### src/rtl/sum_accum_if.sv
// ============================================================================
// Interface : sum_accum_if
// Purpose   : Input-sample and frame-result handshake bundle for sum_accum.
//             master = upstream producer / downstream consumer side,
//             slave  = the accumulator itself.
// Revision  : 1.0 - initial release
// ============================================================================
`default_nettype none

interface sum_accum_if #(
  parameter int WIDTH     = 32,
  parameter int ACC_WIDTH = 40
);
  logic [WIDTH-1:0]     sum;
  logic                 in_valid;
  logic                 in_ready;
  logic                 flush;
  logic [ACC_WIDTH-1:0] acc_out;
  logic                 out_valid;
  logic                 out_ready;
  logic [7:0]           count;
  logic                 ovf;

  modport master (
    output sum, in_valid, flush, out_ready,
    input  in_ready, acc_out, out_valid, count, ovf
  );

  modport slave (
    input  sum, in_valid, flush, out_ready,
    output in_ready, acc_out, out_valid, count, ovf
  );
endinterface

`default_nettype wire

### src/rtl/sum_accum.sv
// ============================================================================
// Module   : sum_accum
// Purpose  : Accumulates FRAME_LEN unsigned sum words (or fewer on flush)
//            into one frame total, then holds it until the consumer takes it.
// Options  : define SUM_ACCUM_SAT_EN to clamp the total at all-ones on
//            overflow instead of wrapping modulo 2^ACC_WIDTH.
// Revision : 1.0 - initial release
// ============================================================================
`default_nettype none

module sum_accum #(
  parameter int WIDTH     = 32,
  parameter int ACC_WIDTH = 40,
  parameter int FRAME_LEN = 8
) (
  input  wire logic    clk,
  input  wire logic    rst,
  sum_accum_if.slave   io_bus
);

  typedef enum logic [1:0] {
    S_IDLE  = 2'd0,
    S_ACCUM = 2'd1,
    S_HOLD  = 2'd2
  } state_t;

  localparam logic [7:0] c_frame_len = 8'(FRAME_LEN);

  state_t               r_state, w_state_nxt;
  logic [ACC_WIDTH-1:0] r_acc, w_acc_nxt;
  logic [7:0]           r_count, w_count_nxt;
  logic                 r_ovf, w_ovf_nxt;

  logic                 w_in_ready;
  logic                 w_accept;
  logic [ACC_WIDTH-1:0] w_sum_ext;
  logic [ACC_WIDTH:0]   w_add;
  logic                 w_carry;
  logic [ACC_WIDTH-1:0] w_acc_add;
  logic [7:0]           w_count_inc;

  // One extra bit on the adder exposes the carry out of the accumulator.
  assign w_sum_ext   = {{(ACC_WIDTH-WIDTH){1'b0}}, io_bus.sum};
  assign w_add       = {1'b0, r_acc} + {1'b0, w_sum_ext};
  assign w_carry     = w_add[ACC_WIDTH];
  assign w_count_inc = r_count + 8'd1;

`ifdef SUM_ACCUM_SAT_EN
  // Once the frame has overflowed the total stays pinned at all-ones.
  assign w_acc_add = (w_carry || r_ovf) ? {ACC_WIDTH{1'b1}} : w_add[ACC_WIDTH-1:0];
`else
  assign w_acc_add = w_add[ACC_WIDTH-1:0];
`endif

  assign w_in_ready       = (r_state != S_HOLD);
  assign w_accept         = io_bus.in_valid && w_in_ready;

  assign io_bus.in_ready  = w_in_ready;
  assign io_bus.out_valid = (r_state == S_HOLD);
  assign io_bus.acc_out   = r_acc;
  assign io_bus.count     = r_count;
  assign io_bus.ovf       = r_ovf;

  // Next-state and datapath update for the frame controller.
  always_comb begin
    w_state_nxt = r_state;
    w_acc_nxt   = r_acc;
    w_count_nxt = r_count;
    w_ovf_nxt   = r_ovf;
    case (r_state)
      S_IDLE: begin
        // First sample of a new frame; flush here only matters with an accept.
        if (w_accept) begin
          w_acc_nxt   = w_sum_ext;
          w_count_nxt = 8'd1;
          w_ovf_nxt   = 1'b0;
          w_state_nxt = ((c_frame_len == 8'd1) || io_bus.flush) ? S_HOLD : S_ACCUM;
        end
      end
      S_ACCUM: begin
        if (w_accept) begin
          w_acc_nxt   = w_acc_add;
          w_count_nxt = w_count_inc;
          w_ovf_nxt   = r_ovf | w_carry;
          if ((w_count_inc == c_frame_len) || io_bus.flush) begin
            w_state_nxt = S_HOLD;
          end
        end else if (io_bus.flush) begin
          w_state_nxt = S_HOLD;
        end
      end
      S_HOLD: begin
        // Result stays visible in IDLE until the next frame starts.
        if (io_bus.out_ready) begin
          w_state_nxt = S_IDLE;
        end
      end
      default: begin
        w_state_nxt = S_IDLE;
      end
    endcase
  end

  // State and datapath registers; reset discards any frame in progress.
  always_ff @(posedge clk) begin
    if (rst) begin
      r_state <= S_IDLE;
      r_acc   <= '0;
      r_count <= 8'd0;
      r_ovf   <= 1'b0;
    end else begin
      r_state <= w_state_nxt;
      r_acc   <= w_acc_nxt;
      r_count <= w_count_nxt;
      r_ovf   <= w_ovf_nxt;
    end
  end

endmodule

`default_nettype wire

### src/flat_wrapper.sv
// flat-port wrapper written by rule: the top's interface ports become plain ports
module sum_accum_flat 
#(
  parameter int WIDTH     = 32,
  parameter int ACC_WIDTH = 40,
  parameter int FRAME_LEN = 8
)
  (clk, rst, io_bus_sum, io_bus_in_valid, io_bus_flush, io_bus_out_ready, io_bus_in_ready, io_bus_acc_out, io_bus_out_valid, io_bus_count, io_bus_ovf);
  sum_accum_if #(.WIDTH(WIDTH), .ACC_WIDTH(ACC_WIDTH)) io_bus_i ();
  input  wire logic clk;
  input  wire logic rst;
  input wire logic [$bits(io_bus_i.sum)-1:0] io_bus_sum;
  input wire logic [$bits(io_bus_i.in_valid)-1:0] io_bus_in_valid;
  input wire logic [$bits(io_bus_i.flush)-1:0] io_bus_flush;
  input wire logic [$bits(io_bus_i.out_ready)-1:0] io_bus_out_ready;
  output wire logic [$bits(io_bus_i.in_ready)-1:0] io_bus_in_ready;
  output wire logic [$bits(io_bus_i.acc_out)-1:0] io_bus_acc_out;
  output wire logic [$bits(io_bus_i.out_valid)-1:0] io_bus_out_valid;
  output wire logic [$bits(io_bus_i.count)-1:0] io_bus_count;
  output wire logic [$bits(io_bus_i.ovf)-1:0] io_bus_ovf;
  assign io_bus_i.sum = io_bus_sum;
  assign io_bus_i.in_valid = io_bus_in_valid;
  assign io_bus_i.flush = io_bus_flush;
  assign io_bus_i.out_ready = io_bus_out_ready;
  assign io_bus_in_ready = io_bus_i.in_ready;
  assign io_bus_acc_out = io_bus_i.acc_out;
  assign io_bus_out_valid = io_bus_i.out_valid;
  assign io_bus_count = io_bus_i.count;
  assign io_bus_ovf = io_bus_i.ovf;
  sum_accum #(.WIDTH(WIDTH), .ACC_WIDTH(ACC_WIDTH), .FRAME_LEN(FRAME_LEN)) u_core (.clk(clk), .rst(rst), .io_bus(io_bus_i));
endmodule
### config.mk
export PLATFORM = asap7
export DESIGN_NAME = sum_accum_flat
export DESIGN_NICKNAME = d
export VERILOG_FILES = /design/src/rtl/sum_accum_if.sv /design/src/rtl/sum_accum.sv /design/src/flat_wrapper.sv
export SDC_FILE = /design/constraint.sdc
export NUM_CORES = 1
export LEC_CHECK = 0
export ABC_AREA = 1
export BUFFER_PORTS_ARGS = -buffer_cell BUFx2_ASAP7_75t_R
export CAP_MARGIN = 25
export CORE_MARGIN = 2
export CORE_UTILIZATION = 30
export CORNER = TC
export CTS_BUF_LIST = BUFx16f_ASAP7_75t_R
export DETAILED_ROUTE_END_ITERATION = 10
export GPL_TIMING_DRIVEN = 0
export PLACE_DENSITY = 0.52
export SKIP_CTS_REPAIR_TIMING = 1
export SLEW_MARGIN = 0
export SYNTH_ARGS = -nofsm -noshare
export SYNTH_HDL_FRONTEND = slang
export SYNTH_SLANG_ARGS = --single-unit
### constraint.sdc
# times in ps, capacitances in fF
create_clock -name clk -period 413 [get_ports clk]
set_input_delay 0 -clock clk [delete_from_list [all_inputs] [get_ports clk]]
set_output_delay 0 -clock clk [all_outputs]
set_load 1 [all_outputs]
### asap7_excerpts/config.mk
# From asap7/config.mk (excerpt)
# The design's config.mk overrides what is set with ?=.
export DONT_USE_CELLS          = *x1p*_ASAP7* *xp*_ASAP7*
export DONT_USE_CELLS          += SDF* ICG*
export IO_PLACER_H             ?= M4
export IO_PLACER_V             ?= M5
export MIN_ROUTING_LAYER       ?= M2
export MIN_CLK_ROUTING_LAYER   ?= M4
export MAX_ROUTING_LAYER       ?= M7
### asap7_excerpts/tech.lef
# From asap7/lef/asap7_tech_1x_201209.lef (excerpt)
LAYER M1
  TYPE ROUTING ;
  DIRECTION VERTICAL ;
  PITCH 0.036 ;
  WIDTH 0.018 ;
END M1
LAYER M2
  TYPE ROUTING ;
  DIRECTION HORIZONTAL ;
  WIDTH 0.018 ;
  PITCH 0.045 0.036 ;
END M2
LAYER M3
  TYPE ROUTING ;
  DIRECTION VERTICAL ;
  PITCH 0.036 ;
  WIDTH 0.018 ;
END M3
LAYER M4
  TYPE ROUTING ;
  DIRECTION HORIZONTAL ;
  PITCH 0.048 ;
  WIDTH 0.024 ;
END M4
LAYER M5
  TYPE ROUTING ;
  DIRECTION VERTICAL ;
  PITCH 0.048 ;
  WIDTH 0.024 ;
END M5
LAYER M6
  TYPE ROUTING ;
  DIRECTION HORIZONTAL ;
  PITCH 0.064 ;
  WIDTH 0.032 ;
END M6
LAYER M7
  TYPE ROUTING ;
  DIRECTION VERTICAL ;
  PITCH 0.064 ;
  WIDTH 0.032 ;
  TYPE ROUTING ;
  DIRECTION VERTICAL ;
END M7
# From asap7/lef/asap7sc7p5t_28_R_1x_220121a.lef (excerpt)
SITE asap7sc7p5t
  CLASS CORE ;
  SIZE 0.054 BY 0.270 ;
END asap7sc7p5t
### asap7_excerpts/setRC.tcl
# From asap7/setRC.tcl (excerpt)
# kohm/um and fF/um, for estimates until the routed wires are extracted.
set_layer_rc -layer M2 -resistance 4.62311E-02 -capacitance 1.84542E-01
set_layer_rc -layer M3 -resistance 3.63251E-02 -capacitance 1.53955E-01
set_layer_rc -layer M4 -resistance 2.03083E-02 -capacitance 1.89434E-01
set_layer_rc -layer M5 -resistance 1.93005E-02 -capacitance 1.71593E-01
set_layer_rc -layer M6 -resistance 1.18619E-02 -capacitance 1.76146E-01
set_layer_rc -layer M7 -resistance 1.25311E-02 -capacitance 1.47030E-01
set_wire_rc -signal -resistance 3.23151E-02 -capacitance 1.73323E-01
set_wire_rc -clock -resistance 5.13971E-02 -capacitance 1.44549E-01
### asap7_excerpts/cells.lib
/* Parts of the Liberty data used for synthesis and timing (excerpt, values as in the source). It
   holds, for a selection of cell families, the type with the most total area after synthesis (run
   1). Some cells of the worst setup path after layout (run 1) are included. Some of that path's
   arcs have their delay table, with only the index points near the path's slews and loads. Where
   several tables fit an arc's edges, the slowest sets its delay; tables that set no delay on this
   path are left out. Further tables are examples, with their first few index points only. All files
   have the units and conditions of the first. Other cells, attributes and tables are omitted. */
/* asap7/lib/NLDM/asap7sc7p5t_INVBUF_RVT_TT_nldm_220122.lib.gz */
library (asap7sc7p5t_INVBUF_RVT_TT_nldm_211120) {
  delay_model : table_lookup;
  capacitive_load_unit (1,ff);
  leakage_power_unit : "1pW";
  time_unit : "1ps";
  voltage_unit : "1V";
  input_threshold_pct_fall : 50;
  input_threshold_pct_rise : 50;
  nom_temperature : 25;
  nom_voltage : 0.7;
  output_threshold_pct_fall : 50;
  output_threshold_pct_rise : 50;
  slew_lower_threshold_pct_fall : 10;
  slew_lower_threshold_pct_rise : 10;
  slew_upper_threshold_pct_fall : 90;
  slew_upper_threshold_pct_rise : 90;
  operating_conditions (PVT_0P7V_25C) {
    process : 1;
    temperature : 25;
    voltage : 0.7;
  }
  lu_table_template (delay_template_7x7_x1) {
    variable_1 : input_net_transition;
    variable_2 : total_output_net_capacitance;
  }
  cell (INVx2_ASAP7_75t_R) {
    area : 0.05832;
    pin (Y) {
      direction : output;
      function : "!A";
      max_capacitance : 92.16;
      timing () {
        related_pin : "A";
        timing_sense : negative_unate;
        timing_type : combinational;
        cell_fall (delay_template_7x7_x1) {
          index_1 ("20, 40");
          index_2 ("1.44, 2.88, 5.76");
          values ( \
            "9.59509, 12.9774, 18.1067", \
            "12.5998, 17.2747, 24.2315" \
          );
        }
      }
    }
    pin (A) {
      direction : input;
      capacitance : 1.19281;
    }
  }
}
/* asap7/lib/NLDM/asap7sc7p5t_OA_RVT_TT_nldm_211120.lib.gz */
library (asap7sc7p5t_OA_RVT_TT_nldm_211120) {
  lu_table_template (delay_template_7x7_x1) {
    variable_1 : input_net_transition;
    variable_2 : total_output_net_capacitance;
  }
  cell (OAI21x1_ASAP7_75t_R) {
    area : 0.11664;
    leakage_power () {
      value : 140.085;
    }
    pin (Y) {
      direction : output;
      function : "(!A1 * !A2) + (!B)";
      max_capacitance : 46.08;
      timing () {
        related_pin : "A1";
        timing_sense : negative_unate;
        timing_type : combinational;
        cell_fall (delay_template_7x7_x1) {
          index_1 ("10, 20");
          index_2 ("2.88, 5.76");
          values ( \
            "15.1471, 23.3949", \
            "17.48, 25.8351" \
          );
        }
      }
    }
    pin (A1) {
      direction : input;
      capacitance : 1.1124;
    }
    pin (A2) {
      direction : input;
      capacitance : 0.952497;
    }
    pin (B) {
      direction : input;
      capacitance : 1.25069;
    }
  }
}
/* asap7/lib/NLDM/asap7sc7p5t_SEQ_RVT_TT_nldm_220123.lib */
library (asap7sc7p5t_SEQ_RVT_TT_nldm_220123) {
  lu_table_template (delay_template_7x7) {
    variable_1 : input_net_transition;
    variable_2 : total_output_net_capacitance;
  }
  power_lut_template (passive_power_template_7x1) {
    variable_1 : input_transition_time;
  }
  cell (DFFHQNx1_ASAP7_75t_R) {
    area : 0.2916;
    leakage_power () {
      value : 229.737;
    }
    pin (QN) {
      direction : output;
      function : "IQN";
      max_capacitance : 46.08;
      timing () {
        related_pin : "CLK";
        timing_sense : non_unate;
        timing_type : rising_edge;
        cell_fall (delay_template_7x7) {
          index_1 ("5, 10, 20");
          index_2 ("2.88, 5.76, 11.52");
          values ( \
            "58.9449, 71.3712, 92.0028", \
            "60.6831, 73.1098, 93.7363", \
            "63.9543, 76.3841, 97.0178" \
          );
        }
      }
    }
    pin (CLK) {
      direction : input;
      capacitance : 0.474736;
      internal_power () {
        when : "(!D * !QN)";
        fall_power (passive_power_template_7x1) {
          index_1 ("5, 10, 20");
          values ( \
            "0.573837, 0.570405, 0.564506" \
          );
        }
      }
    }
    pin (D) {
      direction : input;
      capacitance : 0.558822;
    }
    ff (IQN,IQNN) {
      clocked_on : "CLK";
      next_state : "!D";
    }
  }
}
/* asap7/lib/NLDM/asap7sc7p5t_SIMPLE_RVT_TT_nldm_211120.lib.gz */
library (asap7sc7p5t_SIMPLE_RVT_TT_nldm_211120) {
  lu_table_template (delay_template_7x7_x1) {
    variable_1 : input_net_transition;
    variable_2 : total_output_net_capacitance;
  }
  cell (AND2x4_ASAP7_75t_R) {
    area : 0.1458;
    pin (Y) {
      direction : output;
      function : "(A * B)";
      max_capacitance : 184.32;
      timing () {
        related_pin : "B";
        timing_sense : positive_unate;
        timing_type : combinational;
        cell_fall (delay_template_7x7_x1) {
          index_1 ("20, 40");
          index_2 ("2.88, 5.76");
          values ( \
            "23.5853, 26.6441", \
            "29.9107, 33.0329" \
          );
        }
      }
    }
    pin (A) {
      direction : input;
      capacitance : 1.02282;
    }
    pin (B) {
      direction : input;
      capacitance : 0.986417;
    }
  }
  cell (FAx1_ASAP7_75t_R) {
    area : 0.20412;
    pin (CON) {
      direction : output;
      function : "(!A * !B) + (!A * !CI) + (!B * !CI)";
      max_capacitance : 46.08;
      timing () {
        related_pin : "A";
        timing_sense : negative_unate;
        timing_type : combinational;
        when : "(!B * CI)";
        cell_fall (delay_template_7x7_x1) {
          index_1 ("20, 40, 80, 160");
          index_2 ("0.72, 1.44, 2.88, 5.76");
          values ( \
            "18.7123, 22.9261, 31.3277, 47.9456", \
            "22.7985, 27.4998, 36.1978, 52.8361", \
            "28.7793, 34.4601, 44.5073, 62.4114", \
            "36.8227, 44.2749, 56.6716, 77.9766" \
          );
        }
      }
    }
    pin (SN) {
      direction : output;
      function : "(A * B * !CI) + (A * !B * CI) + (!A * B * CI) + (!A * !B * !CI)";
      max_capacitance : 46.08;
    }
    pin (A) {
      direction : input;
      capacitance : 1.82696;
    }
    pin (B) {
      direction : input;
      capacitance : 1.99671;
    }
    pin (CI) {
      direction : input;
      capacitance : 1.49446;
    }
  }
  cell (NAND2x1_ASAP7_75t_R) {
    area : 0.08748;
    pin (Y) {
      direction : output;
      function : "(!A) + (!B)";
      max_capacitance : 46.08;
      timing () {
        related_pin : "B";
        timing_sense : negative_unate;
        timing_type : combinational;
        cell_fall (delay_template_7x7_x1) {
          index_1 ("40, 80");
          index_2 ("1.44, 2.88");
          values ( \
            "16.8992, 23.1671", \
            "21.3879, 30.0204" \
          );
        }
      }
    }
    pin (A) {
      direction : input;
      capacitance : 0.990183;
    }
    pin (B) {
      direction : input;
      capacitance : 0.990331;
    }
  }
  cell (NOR2x1_ASAP7_75t_R) {
    area : 0.08748;
    leakage_power () {
      value : 82.0628;
    }
    pin (Y) {
      direction : output;
      function : "(!A * !B)";
      max_capacitance : 46.08;
    }
    pin (A) {
      direction : input;
      capacitance : 1.00136;
    }
    pin (B) {
      direction : input;
      capacitance : 1.01718;
    }
  }
}
* Use of the excerpt's cells after synthesis (run 1)
** Instances and area
- DFFHQNx1 :: number 51, total area 14.872 um^2
- OAI21x1 :: number 91, total area 10.614 um^2
- NOR2x1 :: number 114, total area 9.973 um^2
- NAND2x1 :: number 87, total area 7.611 um^2
- INVx2 :: number 16, total area 0.933 um^2
- AND2x4 :: number 2, total area 0.292 um^2
- FAx1 :: number 1, total area 0.204 um^2
- other types (29) :: number 473, total area 45.665 um^2
- total :: number 835, total area 90.163 um^2

* Slew, load and delay along the final worst setup path (run 1)
Loads are pin plus wire capacitance. Wire resistance can move a delay away from a plain table lookup.
** Start of the path
- Path type :: flip-flop to flip-flop
- Clock arrival at the launching flip-flop :: 44.2 ps
** Arc by arc
- DFFHQNx1 :: pins CLK->QN, transitions rise->fall, input wire delay 0.0 ps, slew at the input 14.7 ps, fanout 4, load 4.15 fF, cell delay 67.5 ps
- INVx1 :: pins A->Y, transitions fall->rise, input wire delay 0.4 ps, slew at the input 44.9 ps, fanout 3, load 3.74 fF, cell delay 33.1 ps
- FAx1 :: pins A->CON, transitions rise->fall, input wire delay 0.2 ps, slew at the input 42.6 ps, fanout 3, load 2.43 fF, cell delay 33.9 ps
- INVx1 :: pins A->Y, transitions fall->rise, input wire delay 0.1 ps, slew at the input 45.5 ps, fanout 1, load 1.29 fF, cell delay 20.6 ps
- OAI21x1 :: pins B->Y, transitions rise->fall, input wire delay 0.1 ps, slew at the input 23.3 ps, fanout 2, load 2.47 fF, cell delay 18.9 ps
- NOR2x1 :: pins B->Y, transitions fall->rise, input wire delay 0.4 ps, slew at the input 23.2 ps, fanout 1, load 1.14 fF, cell delay 15.0 ps
- OAI21x1 :: pins A1->Y, transitions rise->fall, input wire delay 0.0 ps, slew at the input 17.9 ps, fanout 4, load 4.65 fF, cell delay 21.5 ps
- OAI21x1 :: pins A2->Y, transitions fall->rise, input wire delay 1.3 ps, slew at the input 36.2 ps, fanout 2, load 3.43 fF, cell delay 29.0 ps
- NAND2x2 :: pins B->Y, transitions rise->fall, input wire delay 0.3 ps, slew at the input 40.0 ps, fanout 2, load 3.49 fF, cell delay 18.2 ps
- NAND2x2 :: pins B->Y, transitions fall->rise, input wire delay 0.3 ps, slew at the input 22.0 ps, fanout 2, load 2.85 fF, cell delay 17.3 ps
- INVx2 :: pins A->Y, transitions rise->fall, input wire delay 0.2 ps, slew at the input 20.8 ps, fanout 1, load 1.12 fF, cell delay 8.9 ps
- OAI21x1 :: pins A2->Y, transitions fall->rise, input wire delay 0.1 ps, slew at the input 9.0 ps, fanout 3, load 4.02 fF, cell delay 24.0 ps
- NAND2x1 :: pins B->Y, transitions rise->fall, input wire delay 1.0 ps, slew at the input 42.7 ps, fanout 2, load 2.07 fF, cell delay 19.9 ps
- AND2x4 :: pins B->Y, transitions fall->fall, input wire delay 0.1 ps, slew at the input 24.1 ps, fanout 1, load 2.00 fF, cell delay 23.9 ps
- NOR2x2 :: pins A->Y, transitions fall->rise, input wire delay 0.2 ps, slew at the input 9.2 ps, fanout 1, load 0.60 fF, cell delay 9.0 ps
** End of the path
- Arrival time :: 409.6 ps
- Data required time :: 443.1 ps
- Slack :: 33.5 ps

==> results of run 1 <==
-- synth_stat cells, types with 3 or more instances --
cell | count | share of area
NOR2x2_ASAP7_75t_R | 5 | 0.0081
OAI21x1_ASAP7_75t_R | 91 | 0.12
OA21x2_ASAP7_75t_R | 56 | 0.063
AND2x2_ASAP7_75t_R | 37 | 0.036
OA211x2_ASAP7_75t_R | 3 | 0.0039
AOI21x1_ASAP7_75t_R | 82 | 0.11
OR3x1_ASAP7_75t_R | 6 | 0.0058
XNOR2x1_ASAP7_75t_R | 3 | 0.0058
BUFx3_ASAP7_75t_R | 3 | 0.0029
INVx2_ASAP7_75t_R | 16 | 0.010
XNOR2x2_ASAP7_75t_R | 18 | 0.032
NAND3x1_ASAP7_75t_R | 4 | 0.0071
INVx1_ASAP7_75t_R | 127 | 0.062
AND3x1_ASAP7_75t_R | 12 | 0.012
DFFHQNx1_ASAP7_75t_R | 51 | 0.16
NAND2x2_ASAP7_75t_R | 8 | 0.013
BUFx2_ASAP7_75t_R | 17 | 0.014
AO21x1_ASAP7_75t_R | 24 | 0.023
NAND2x1_ASAP7_75t_R | 87 | 0.084
NOR2x1_ASAP7_75t_R | 114 | 0.11
AND5x1_ASAP7_75t_R | 4 | 0.0052
XOR2x2_ASAP7_75t_R | 45 | 0.080
INVx3_ASAP7_75t_R | 3 | 0.0024
-- worst max-delay path by stage --
stage,start,to,cells past startpoint
global placement,u_core.io_bus.acc_out[1]$_SDFFE_PP0P_,u_core.io_bus.acc_out[38]$_SDFFE_PP0P_,14
global route,u_core.io_bus.acc_out[1]$_SDFFE_PP0P_,u_core.io_bus.acc_out[38]$_SDFFE_PP0P_,14
CTS,u_core.io_bus.acc_out[1]$_SDFFE_PP0P_,u_core.io_bus.acc_out[38]$_SDFFE_PP0P_,14
detailed placement,u_core.io_bus.acc_out[1]$_SDFFE_PP0P_,u_core.io_bus.acc_out[38]$_SDFFE_PP0P_,14
floorplan,u_core.io_bus.acc_out[1]$_SDFFE_PP0P_,u_core.io_bus.acc_out[38]$_SDFFE_PP0P_,14
finish,u_core.io_bus.acc_out[1]$_SDFFE_PP0P_,u_core.io_bus.acc_out[38]$_SDFFE_PP0P_,14
-- worst max-delay path: cells and delay by family, from the launching register on --
kind / cells / cell delay, ps
adders and majority gates: 1 / 34
DFF: 1 / 67
AOI/OAI and AO/OA: 4 / 93
buffers and inverters: 3 / 63
and+or+nand+nor: 6 / 103
-- state kept, by name, summed over array words and instances, names as in the netlist --
name	cells
u_core.io_bus.acc_out	40
u_core.io_bus.count	8
u_core.io_bus.ovf	1
u_core.r_state	2
-- metal layers --
layer	track usage	wire length, um	vias up
M1	-	-	2836
M2	0.144	993	3671
M4	0.0211	172	51
M5	0.0104	47	0
M7	0	0	-
M3	0.120	1080	224
M6	0	0	0
-- kinds of logic (layout without fill, tap and decap cells) --
logic type | Yosys count | count (layout) | synth area share
compound gates | 263 | 263 | 0.326
xor+xnor | 67 | 67 | 0.120
fa+ha+maj | 1 | 1 | 0.00226
buf+inv | 168 | 265 | 0.0943
flops | 51 | 51 | 0.165
simple gates | 285 | 285 | 0.292
-- metrics by stage --
step,std cells,cell area [um^2]
2_1_floorplan,835,90.2
3_3_place_gp,1046,100
6_report,1058,102
4_1_cts,1054,102
3_5_place_dp,1046,100
5_1_grt,1058,102
-- layout make-up --
| cell class | count | area [um^2] | share of cell area |
|---|---|---|---|
| inverter | 146 | 6.71 | 0.0657 |
| clock buffer | 5 | 1.60 | 0.0157 |
| buffer | 22 | 1.79 | 0.0176 |
| tap | 126 | 3.67 | 0.0360 |
| timing repair buffer | 89 | 6.49 | 0.0635 |
| multi-input combinational | 616 | 66.8 | 0.654 |
| clock inverter | 3 | 0.190 | 0.00186 |
| sequential | 51 | 14.9 | 0.146 |
-- power by group --
part           total (W)  switching (W)  leakage, nW  internal (W)
logic           0.000266       0.000155         73.8      0.000111
clock network   0.000148      0.0000623         2.74     0.0000860
registers       0.000170      0.0000109         11.4      0.000159
total           0.000585       0.000229         88.0      0.000356
==> impl_results.md, run 1 <==
* Number of antenna diodes at 0
* Die outline width at 21.3 um
* Yosys warning count at 1
* Hold-critical path depth at 4
* Vias per cell at 6.41
* Dominant synthesized flop cell: DFFHQNx1_ASAP7_75t_R
* Most frequent cells in the layout: INVx1_ASAP7_75t_R (127), NOR2x1_ASAP7_75t_R (114), BUFx2_ASAP7_75t_R (106)
* Starting density of the core at 0.307
* Final worst setup slack at 33.5 ps
* Setup TNS at 0 ps
* Global-route wire length before repair at 3.53 mm
* Critical path arrival at 410 ps
* Total grt overflow at 0
* Die height at 21.3 um
* Share of cells above drive strength 1 at 0.337
* Pin count of the biggest net entering global routing at 16
* Pre-Repair DR Iteration Count at 3
* Clock buffers created by TritonCTS at 5
* Critical Path Source Type: flop
* Placeable Area at 294 um^2
* WP data required at 443 ps
* Worst hold path class: in -> reg
* RSZ-0062 raised after global routing: no
* Clock transition at the registers of the reported paths at 15 ps
* Cell repeated most along the worst path: OAI21x1_ASAP7_75t_R
* Min-delay src: io_bus_out_ready
* Flop2flop setup slack at 34 ps
* Pre-CTS WS at 34.0 ps
* Layout Skew at 4.09 ps
* Number of global-route vias before repair at 6423
* Residual DRC count at 0
* Hold Slack at 1.41 ps
* Synth async-reset ratio at 0
* Post-Synthesis Net Count at 873
* Worst r2r dst: u_core.io_bus.acc_out[38]$_SDFFE_PP0P_
* Global placer's final weighted congestion at 0.549
* Final period utilization at 0.919
* Final-report hold violation count at 0
* Endpoint with the worst hold slack: u_core.r_state[1]$_SDFFE_PP0P_
* Most common cell after layout, fill and taps aside: INVx1_ASAP7_75t_R
* Port Buffers at 85
* Layout Utilization at 0.347
* Number of endpoints failing setup at the final stage at 0
* Synth Area per Inst at 0.108 um^2
* Sort of element at the end of the critical path: flop
* Fmax at 2640 MHz
* Worst-case reg-to-reg path depth at 14
* Die Outline Area at 455 um^2
* Via count of the routed design at 6782
* Maximum buffer depth of the clock tree at 2
* Routed wire per std cell at 2.17 um
* CP peak stage delay at 67 ps
* Max-slew violation count at 0
* CP max FO at 4
* Global-route usage over all layers at 0.0611
* Number of top-level design ports at 88
* Clk Latency, worst-skew pair at 45 ps
* Kind of critical path: reg -> reg
* Worst Tran Pin Value at 113 ps
* Number of DRC markers in iteration 0 at 75
* Leakage at 88.0 nW
* TritonCTS clock tree: done
* Worst relative slew slack at 0.648
* Gate Count Post-Synth at 835
* Max-capacitance violation count at 0
* Cell with the largest stage delay on the worst path: DFFHQNx1_ASAP7_75t_R
* Clk sink count at 51
* Cell area after technology mapping at 90.2 um^2
* # rows at 63
* Fin crit period at 379 ps
* Root Driver: BUFx16f_ASAP7_75t_R
* IR drop worst, VDD at 2.38 mV
* Number of distinct library cell variants in the gate-level netlist after synthesis at 36
* Area Overhead vs Synth at 13.3%
* Sequence of cells on the critical path: INVx1, FAx1, INVx1, OAI21x1, NOR2x1, OAI21x1, OAI21x1, NAND2x2, NAND2x2, INVx2, OAI21x1, NAND2x1, AND2x4, NOR2x2
* Final layout net count at 969
* Detailed placer's ending HPWL at 1.97 mm
* Remaining antenna violation count after routing at 0
* Sequential-to-total area share from yosys stat at 0.165
* Number of filler cells placed in the layout at 1540
* Run status: finished clean
* Startpoint of the worst register-to-register path: u_core.io_bus.acc_out[1]$_SDFFE_PP0P_
* Overall power of the completed layout at 0.000585 W
* Wire length reported by the detailed router at 2.29 mm
* Seq cells post-synth at 51
* Htree depth at 2
* Cell area power density at 5730 nW/um^2
(Power assumes the default switching activity.)
==> run 2: changes to the inputs <==
--- a/config.mk
+++ b/config.mk
@@ -8,13 +8,15 @@
 export ABC_AREA = 1
 export BUFFER_PORTS_ARGS = -buffer_cell BUFx2_ASAP7_75t_R
 export CAP_MARGIN = 25
+export CELL_PAD_IN_SITES_DETAIL_PLACEMENT = 0
+export CELL_PAD_IN_SITES_GLOBAL_PLACEMENT = 1
 export CORE_MARGIN = 2
 export CORE_UTILIZATION = 30
 export CORNER = TC
 export CTS_BUF_LIST = BUFx16f_ASAP7_75t_R
 export DETAILED_ROUTE_END_ITERATION = 10
 export GPL_TIMING_DRIVEN = 0
-export PLACE_DENSITY = 0.52
+export PLACE_DENSITY = 0.62
 export SKIP_CTS_REPAIR_TIMING = 1
 export SLEW_MARGIN = 0
 export SYNTH_ARGS = -nofsm -noshare
==> run 2 against run 1 <==
Compared with the run above:
- maximum frequency down 0.37%
- setup slack worse by 1.4 ps
- final cell count down 0.19%
- utilization about the same
- combinational power about the same
- sequential share of layout area about the same
- register-to-register slack about the same
- global-route usage about the same
- flip-flop and latch count unchanged
- worst hold slack worse by 1.0 ps
- largest power group unchanged
==> impl_results.md, run 2 (synthesis gave the netlist of run 1 again) <==
* Pre-CTS WS at 29.7 ps (-4.25 ps)
* Register area at 14.9 um^2 (unchanged)
* Most common cell after layout, fill and taps aside: INVx1_ASAP7_75t_R
* Final worst setup slack at 32.1 ps (-1.40 ps)
* Flip-flop count of the largest register, all copies and words added at 40 (unchanged)
* Max-slew violation count at 0 (unchanged)
* Pre-Repair DR Iteration Count at 3 (unchanged)
* Root Driver: BUFx16f_ASAP7_75t_R
* Share of cells above drive strength 1 at 0.334 (-0.00250)
* Sort of element at the end of the critical path: flop
* Worst hold path class: in -> reg
* Global-route usage over all layers at 0.0615 (+0.000400)
* Relative contribution of combinational cells to total power at 0.455 (about the same)
* Number of antenna diodes at 0 (unchanged)
* WP data required at 444 ps (about the same)
* Vias per cell at 6.46 (+0.80%)
* Residual DRC count at 0 (unchanged)
* Pin count of the biggest net entering global routing at 15 (-1)
* Final layout net count at 968 (-0.10%)
* Die outline width at 21.3 um (unchanged)
* Combined area of the multi-input logic cells at 66.8 um^2 (unchanged)
* Most frequent cells in the layout: INVx1_ASAP7_75t_R (128), NOR2x1_ASAP7_75t_R (114), BUFx2_ASAP7_75t_R (105)
* Wire length reported by the detailed router at 2.31 mm (+0.65%)
* Fin crit period at 381 ps (+1.40 ps)
* Number of filler cells placed in the layout at 1594 (+3.5%)
* Maximum buffer depth of the clock tree at 2 (unchanged)
* Setup TNS at 0 ps (unchanged)
* CP max FO at 4 (unchanged)
* Die Outline Area at 455 um^2 (unchanged)
* # rows at 63 (unchanged)
* Kind of critical path: reg -> reg
* Placeable Area at 294 um^2 (unchanged)
* Fmax at 2630 MHz (-0.37%)
* Sw Share at 0.392 (+0.00108)
* Area Overhead vs Synth at 13.1%
* Cell internal pwr at 0.000355 W (-0.29%)
* Htree depth at 2 (unchanged)
* Run status: finished clean
* Clk sink count at 51 (unchanged)
* Die height at 21.3 um (unchanged)
* IR drop worst, VDD at 2.49 mV (+5.0%)
* Routed wire per std cell at 2.18 um (+0.85%)
* Via count of the routed design at 6823 (+0.60%)
* Final period utilization at 0.922 (+0.00339)
* Overall power of the completed layout at 0.000584 W (-0.12%)
* Number of top-level design ports at 88 (unchanged)
* Hold Slack at 0.410 ps (-0.998 ps)
* Clk Latency, worst-skew pair at 45 ps (about the same)
* Remaining antenna violation count after routing at 0 (unchanged)
* Total grt overflow at 0 (unchanged)
* Global placer's final weighted congestion at 0.549 (about the same)
* RSZ-0062 raised after global routing: no
* Global-route wire length before repair at 3.53 mm (about the same)
* Seq pwr share at 0.291 (about the same)
* Max-capacitance violation count at 0 (unchanged)
* Port Buffers at 85 (unchanged)
* Layout Skew at 3.83 ps (-0.269 ps)
* Final-report hold violation count at 0 (unchanged)
* Cell area power density at 5730 nW/um^2 (about the same)
* Number of global-route vias before repair at 6539 (+1.8%)
* TritonCTS clock tree: done
* Detailed placer's ending HPWL at 2.00 mm (+1.1%)
* Clock buffers created by TritonCTS at 5 (unchanged)
* Critical Path Source Type: flop
* Number of DRC markers in iteration 0 at 104 (+39%)
* Critical path arrival at 412 ps (+2 ps)
* Worst relative slew slack at 0.658 (+0.00955)
* Portion of total power attributed to the clock network at 0.254 (about the same)
* Leakage at 87.8 nW (-0.19%)
* Layout Utilization at 0.347 (-0.000496)
* Starting density of the core at 0.307 (unchanged)
* Clock transition at the registers of the reported paths at 16 ps (about the same)
* Number of endpoints failing setup at the final stage at 0 (unchanged)
* Worst Tran Pin Value at 110 ps (-3.06 ps)
* Net switching power at 0.000229 W (+0.16%)
run 2: changes by cell type in the layout (fill, tap and decap cells not counted), sizes merged:
cell	delta
INV	-1
BUF	-1
run 2: per-layer routing:
metal | vias up | global-route usage | wire length, um
M3 | 228 | 0.118 | 1050
M6 | 0 | 0 | 0
M1 | 2833 | - | -
M2 | 3713 | 0.146 | 1030
M4 | 49 | 0.0216 | 162
M5 | 0 | 0.0131 | 62
M7 | - | 0 | 0
run 2: stage by stage:
| step | instances | area (um^2) |
|---|---|---|
| floorplan | 835 | 90.2 |
| global placement | 1046 | 100 |
| detailed placement | 1046 | 100 |
| CTS | 1053 | 102 |
| global route | 1056 | 102 |
| finish | 1056 | 102 |
run 2: final cells by class:
class	instances	area share
Multi-Input combinational cell	616	0.655
Sequential cell	51	0.146
Inverter	146	0.0658
Timing Repair Buffer	88	0.0629
Tap cell	126	0.0360
Buffer	22	0.0176
Clock buffer	5	0.0157
Clock inverter	2	0.00114
run 2: final timing paths:
kind | start | to | slack [ps] | cells after the start
worst min register to register | u_core.io_bus.count[0]$_SDFFE_PP0P_ | u_core.io_bus.count[0]$_SDFFE_PP0P_ | 63 | 1
worst min-delay path | io_bus_sum[24] | u_core.io_bus.acc_out[24]$_SDFFE_PP0P_ | 0.4 | 4
worst max register to register | u_core.io_bus.acc_out[1]$_SDFFE_PP0P_ | u_core.io_bus.acc_out[38]$_SDFFE_PP0P_ | 32 | 14
worst max-delay path | u_core.io_bus.acc_out[1]$_SDFFE_PP0P_ | u_core.io_bus.acc_out[38]$_SDFFE_PP0P_ | 32 | 14
run 2: power by group through the flow:
stage          Combinational, W  Clock, W  Sequential [W]
2_1_floorplan          0.000221         0        0.000173
3_3_place_gp           0.000267         0        0.000174
3_5_place_dp           0.000267         0        0.000174
4_1_cts                0.000268  0.000150        0.000170
5_1_grt                0.000281  0.000154        0.000171
6_report               0.000266  0.000148        0.000170
run 2: critical path: stages, from the launching register on:
cell,delay [ps]
DFFHQNx1_ASAP7_75t_R,69
INVx1_ASAP7_75t_R,30
FAx1_ASAP7_75t_R,41
INVx1_ASAP7_75t_R,20
OAI21x1_ASAP7_75t_R,15
NOR2x1_ASAP7_75t_R,16
OAI21x1_ASAP7_75t_R,31
OAI21x1_ASAP7_75t_R,26
NAND2x2_ASAP7_75t_R,22
NAND2x2_ASAP7_75t_R,14
INVx2_ASAP7_75t_R,10
OAI21x1_ASAP7_75t_R,18
NAND2x1_ASAP7_75t_R,23
OAI21x1_ASAP7_75t_R,17
NOR2x2_ASAP7_75t_R,13
==> run 3: changes to the inputs <==
==> constraint.sdc (replaced) <==
# times in ps, capacitances in fF
create_clock -name clk -period 413 [get_ports clk]
set_input_delay 82.6 -clock clk [delete_from_list [all_inputs] [get_ports clk]]
set_output_delay 82.6 -clock clk [all_outputs]
set_load 1 [all_outputs]
==> run 3 against run 2 <==
Compared with the run above:
- combinational power hardly changed
- largest cell class unchanged
- final area shrank 0.21%
- global-route usage stayed put
- critical endpoint unchanged
- setup slack lost 0.19 ps
- non-clock buffer count decreased by 3
==> impl_results.md, run 3 (synthesis gave the netlist of run 1 again) <==
* Run status: finished clean
* Via count of the routed design at 6860 (+0.54%)
* Global-route wire length before repair at 3.53 mm (unchanged)
* Max-slew violation count at 0 (unchanged)
* Maximum buffer depth of the clock tree at 2 (unchanged)
* Global-route usage over all layers at 0.0615 (unchanged)
* Number of global-route vias before repair at 6539 (unchanged)
* Inst Count DP at 1046 (unchanged)
* Critical path arrival at 412 ps (about the same)
* Starting density of the core at 0.307 (unchanged)
* Fin crit period at 381 ps (+0.190 ps)
* Worst hold path class: reg -> reg
* Worst relative slew slack at 0.656 (-0.00197)
* TritonCTS clock tree: done
* Critical Path Source Type: flop
* Detailed placer's ending HPWL at 2.00 mm (unchanged)
* Layout Skew at 3.86 ps (+0.0317 ps)
* Most common cell after layout, fill and taps aside: INVx1_ASAP7_75t_R
* Die Outline Area at 455 um^2 (unchanged)
* # rows at 63 (unchanged)
* Placeable Area at 294 um^2 (unchanged)
* IR drop worst, VDD at 2.49 mV (-0.13%)
* Wire length reported by the detailed router at 2.31 mm (about the same)
* Hold Slack at 63.0 ps (+62.6 ps)
* WP data required at 444 ps (about the same)
* Root Driver: BUFx16f_ASAP7_75t_R
* Kind of critical path: reg -> reg
* Max-capacitance violation count at 0 (unchanged)
* Number of endpoints failing setup at the final stage at 0 (unchanged)
* Port Buffers at 85 (unchanged)
* Routed wire per std cell at 2.19 um (+0.33%)
* Flip-flop count of the largest register, all copies and words added at 40 (unchanged)
* Post-route insts no fill at 1053 (-0.28%)
* Number of antenna diodes at 0 (unchanged)
* Final layout net count at 965 (-0.31%)
* Leakage at 87.6 nW (-0.23%)
* Vias per cell at 6.51 (+0.83%)
* Area Overhead vs Synth at 12.9%
* Clk Latency, worst-skew pair at 45 ps (about the same)
* Number of DRC markers in iteration 0 at 94 (-9.6%)
* Post-layout instance area at 102 um^2 (-0.21%)
* Worst Tran Pin Value at 110 ps (+0.631 ps)
* Cell area power density at 5730 nW/um^2 (+0.12%)
* Global placer's final weighted congestion at 0.549 (unchanged)
* Fmax at 2620 MHz (about the same)
* Residual DRC count at 0 (unchanged)
* Area of placed instances at 100 um^2 (unchanged)
* Final period utilization at 0.923 (about the same)
* Htree depth at 2 (unchanged)
* Die height at 21.3 um (unchanged)
* Clk sink count at 51 (unchanged)
* Most frequent cells in the layout: INVx1_ASAP7_75t_R (128), NOR2x1_ASAP7_75t_R (114), BUFx2_ASAP7_75t_R (102)
* CP max FO at 4 (unchanged)
* Total grt overflow at 0 (unchanged)
* Final-report hold violation count at 0 (unchanged)
* Clock buffers created by TritonCTS at 5 (unchanged)
* Remaining antenna violation count after routing at 0 (unchanged)
* Number of top-level design ports at 88 (unchanged)
* Die outline width at 21.3 um (unchanged)
* RSZ-0062 raised after global routing: no
* Sort of element at the end of the critical path: flop
* Pre-Repair DR Iteration Count at 4 (+1)
* Pin count of the biggest net entering global routing at 15 (unchanged)
* Clock transition at the registers of the reported paths at 15 ps (about the same)
* Share of cells above drive strength 1 at 0.332 (-0.00215)
## run 3: cell count changes in the layout (fill, tap and decap cells not counted), sizes merged
cell,change
BUF,-3
## run 3: path summary, 6_finish.rpt
path	from	endpoint	slack, ps	cells after the start
worst max-delay path	u_core.io_bus.acc_out[1]$_SDFFE_PP0P_	u_core.io_bus.acc_out[38]$_SDFFE_PP0P_	32	14
worst min-delay path	u_core.io_bus.count[0]$_SDFFE_PP0P_	u_core.io_bus.count[0]$_SDFFE_PP0P_	63	1
worst max register to register	u_core.io_bus.acc_out[1]$_SDFFE_PP0P_	u_core.io_bus.acc_out[38]$_SDFFE_PP0P_	32	14
worst min register to register	u_core.io_bus.count[0]$_SDFFE_PP0P_	u_core.io_bus.count[0]$_SDFFE_PP0P_	63	1
## run 3: area by class of cell
| cell class | instances | area [um^2] |
|---|---|---|
| clock buffer | 5 | 1.60 |
| clock inverter | 2 | 0.117 |
| buffer | 22 | 1.79 |
| multi-input combinational | 616 | 66.8 |
| tap | 126 | 3.67 |
| inverter | 146 | 6.71 |
| sequential | 51 | 14.9 |
| timing repair buffer | 85 | 6.20 |
| fill | 1592 | 192 |
## run 3: critical path, cell delays in order (launching register included)
cell and delay, ps:
DFFHQNx1_ASAP7_75t_R 69, INVx1_ASAP7_75t_R 30, FAx1_ASAP7_75t_R 41, INVx1_ASAP7_75t_R 20, OAI21x1_ASAP7_75t_R 15, NOR2x1_ASAP7_75t_R 16, OAI21x1_ASAP7_75t_R 31, OAI21x1_ASAP7_75t_R 26
NAND2x2_ASAP7_75t_R 22, NAND2x2_ASAP7_75t_R 14, INVx2_ASAP7_75t_R 10, OAI21x1_ASAP7_75t_R 18, NAND2x1_ASAP7_75t_R 23, OAI21x1_ASAP7_75t_R 17, NOR2x2_ASAP7_75t_R 13
## run 3: through the flow
stage / total power [W] / utilization / TNS (ps) / setup WS (ps)
finish: 0.000584 / 0.346 / 0 / 31.9
global route: 0.000605 / 0.346 / 0 / 12.1
CTS: 0.000588 / 0.346 / 0 / 33.9
detailed placement: 0.000442 / 0.340 / -9.56 / -9.56
global placement: 0.000442 / 0.340 / -7.59 / -7.59
floorplan: 0.000394 / - / 0 / 46.3
## run 3: metal layers
metal  GRT usage  up-vias  routed length, um
M1             -     2827                  -
M5        0.0131        0                 64
M2         0.146     3760               1030
M4        0.0216       52                164
M7             0        -                  0
M3         0.118      221               1050
M6             0        0                  0
## run 3: power breakdown
part           internal [W]  switching [W]
clock network     0.0000853      0.0000625
registers          0.000159      0.0000109
logic              0.000110       0.000155
total              0.000355       0.000229
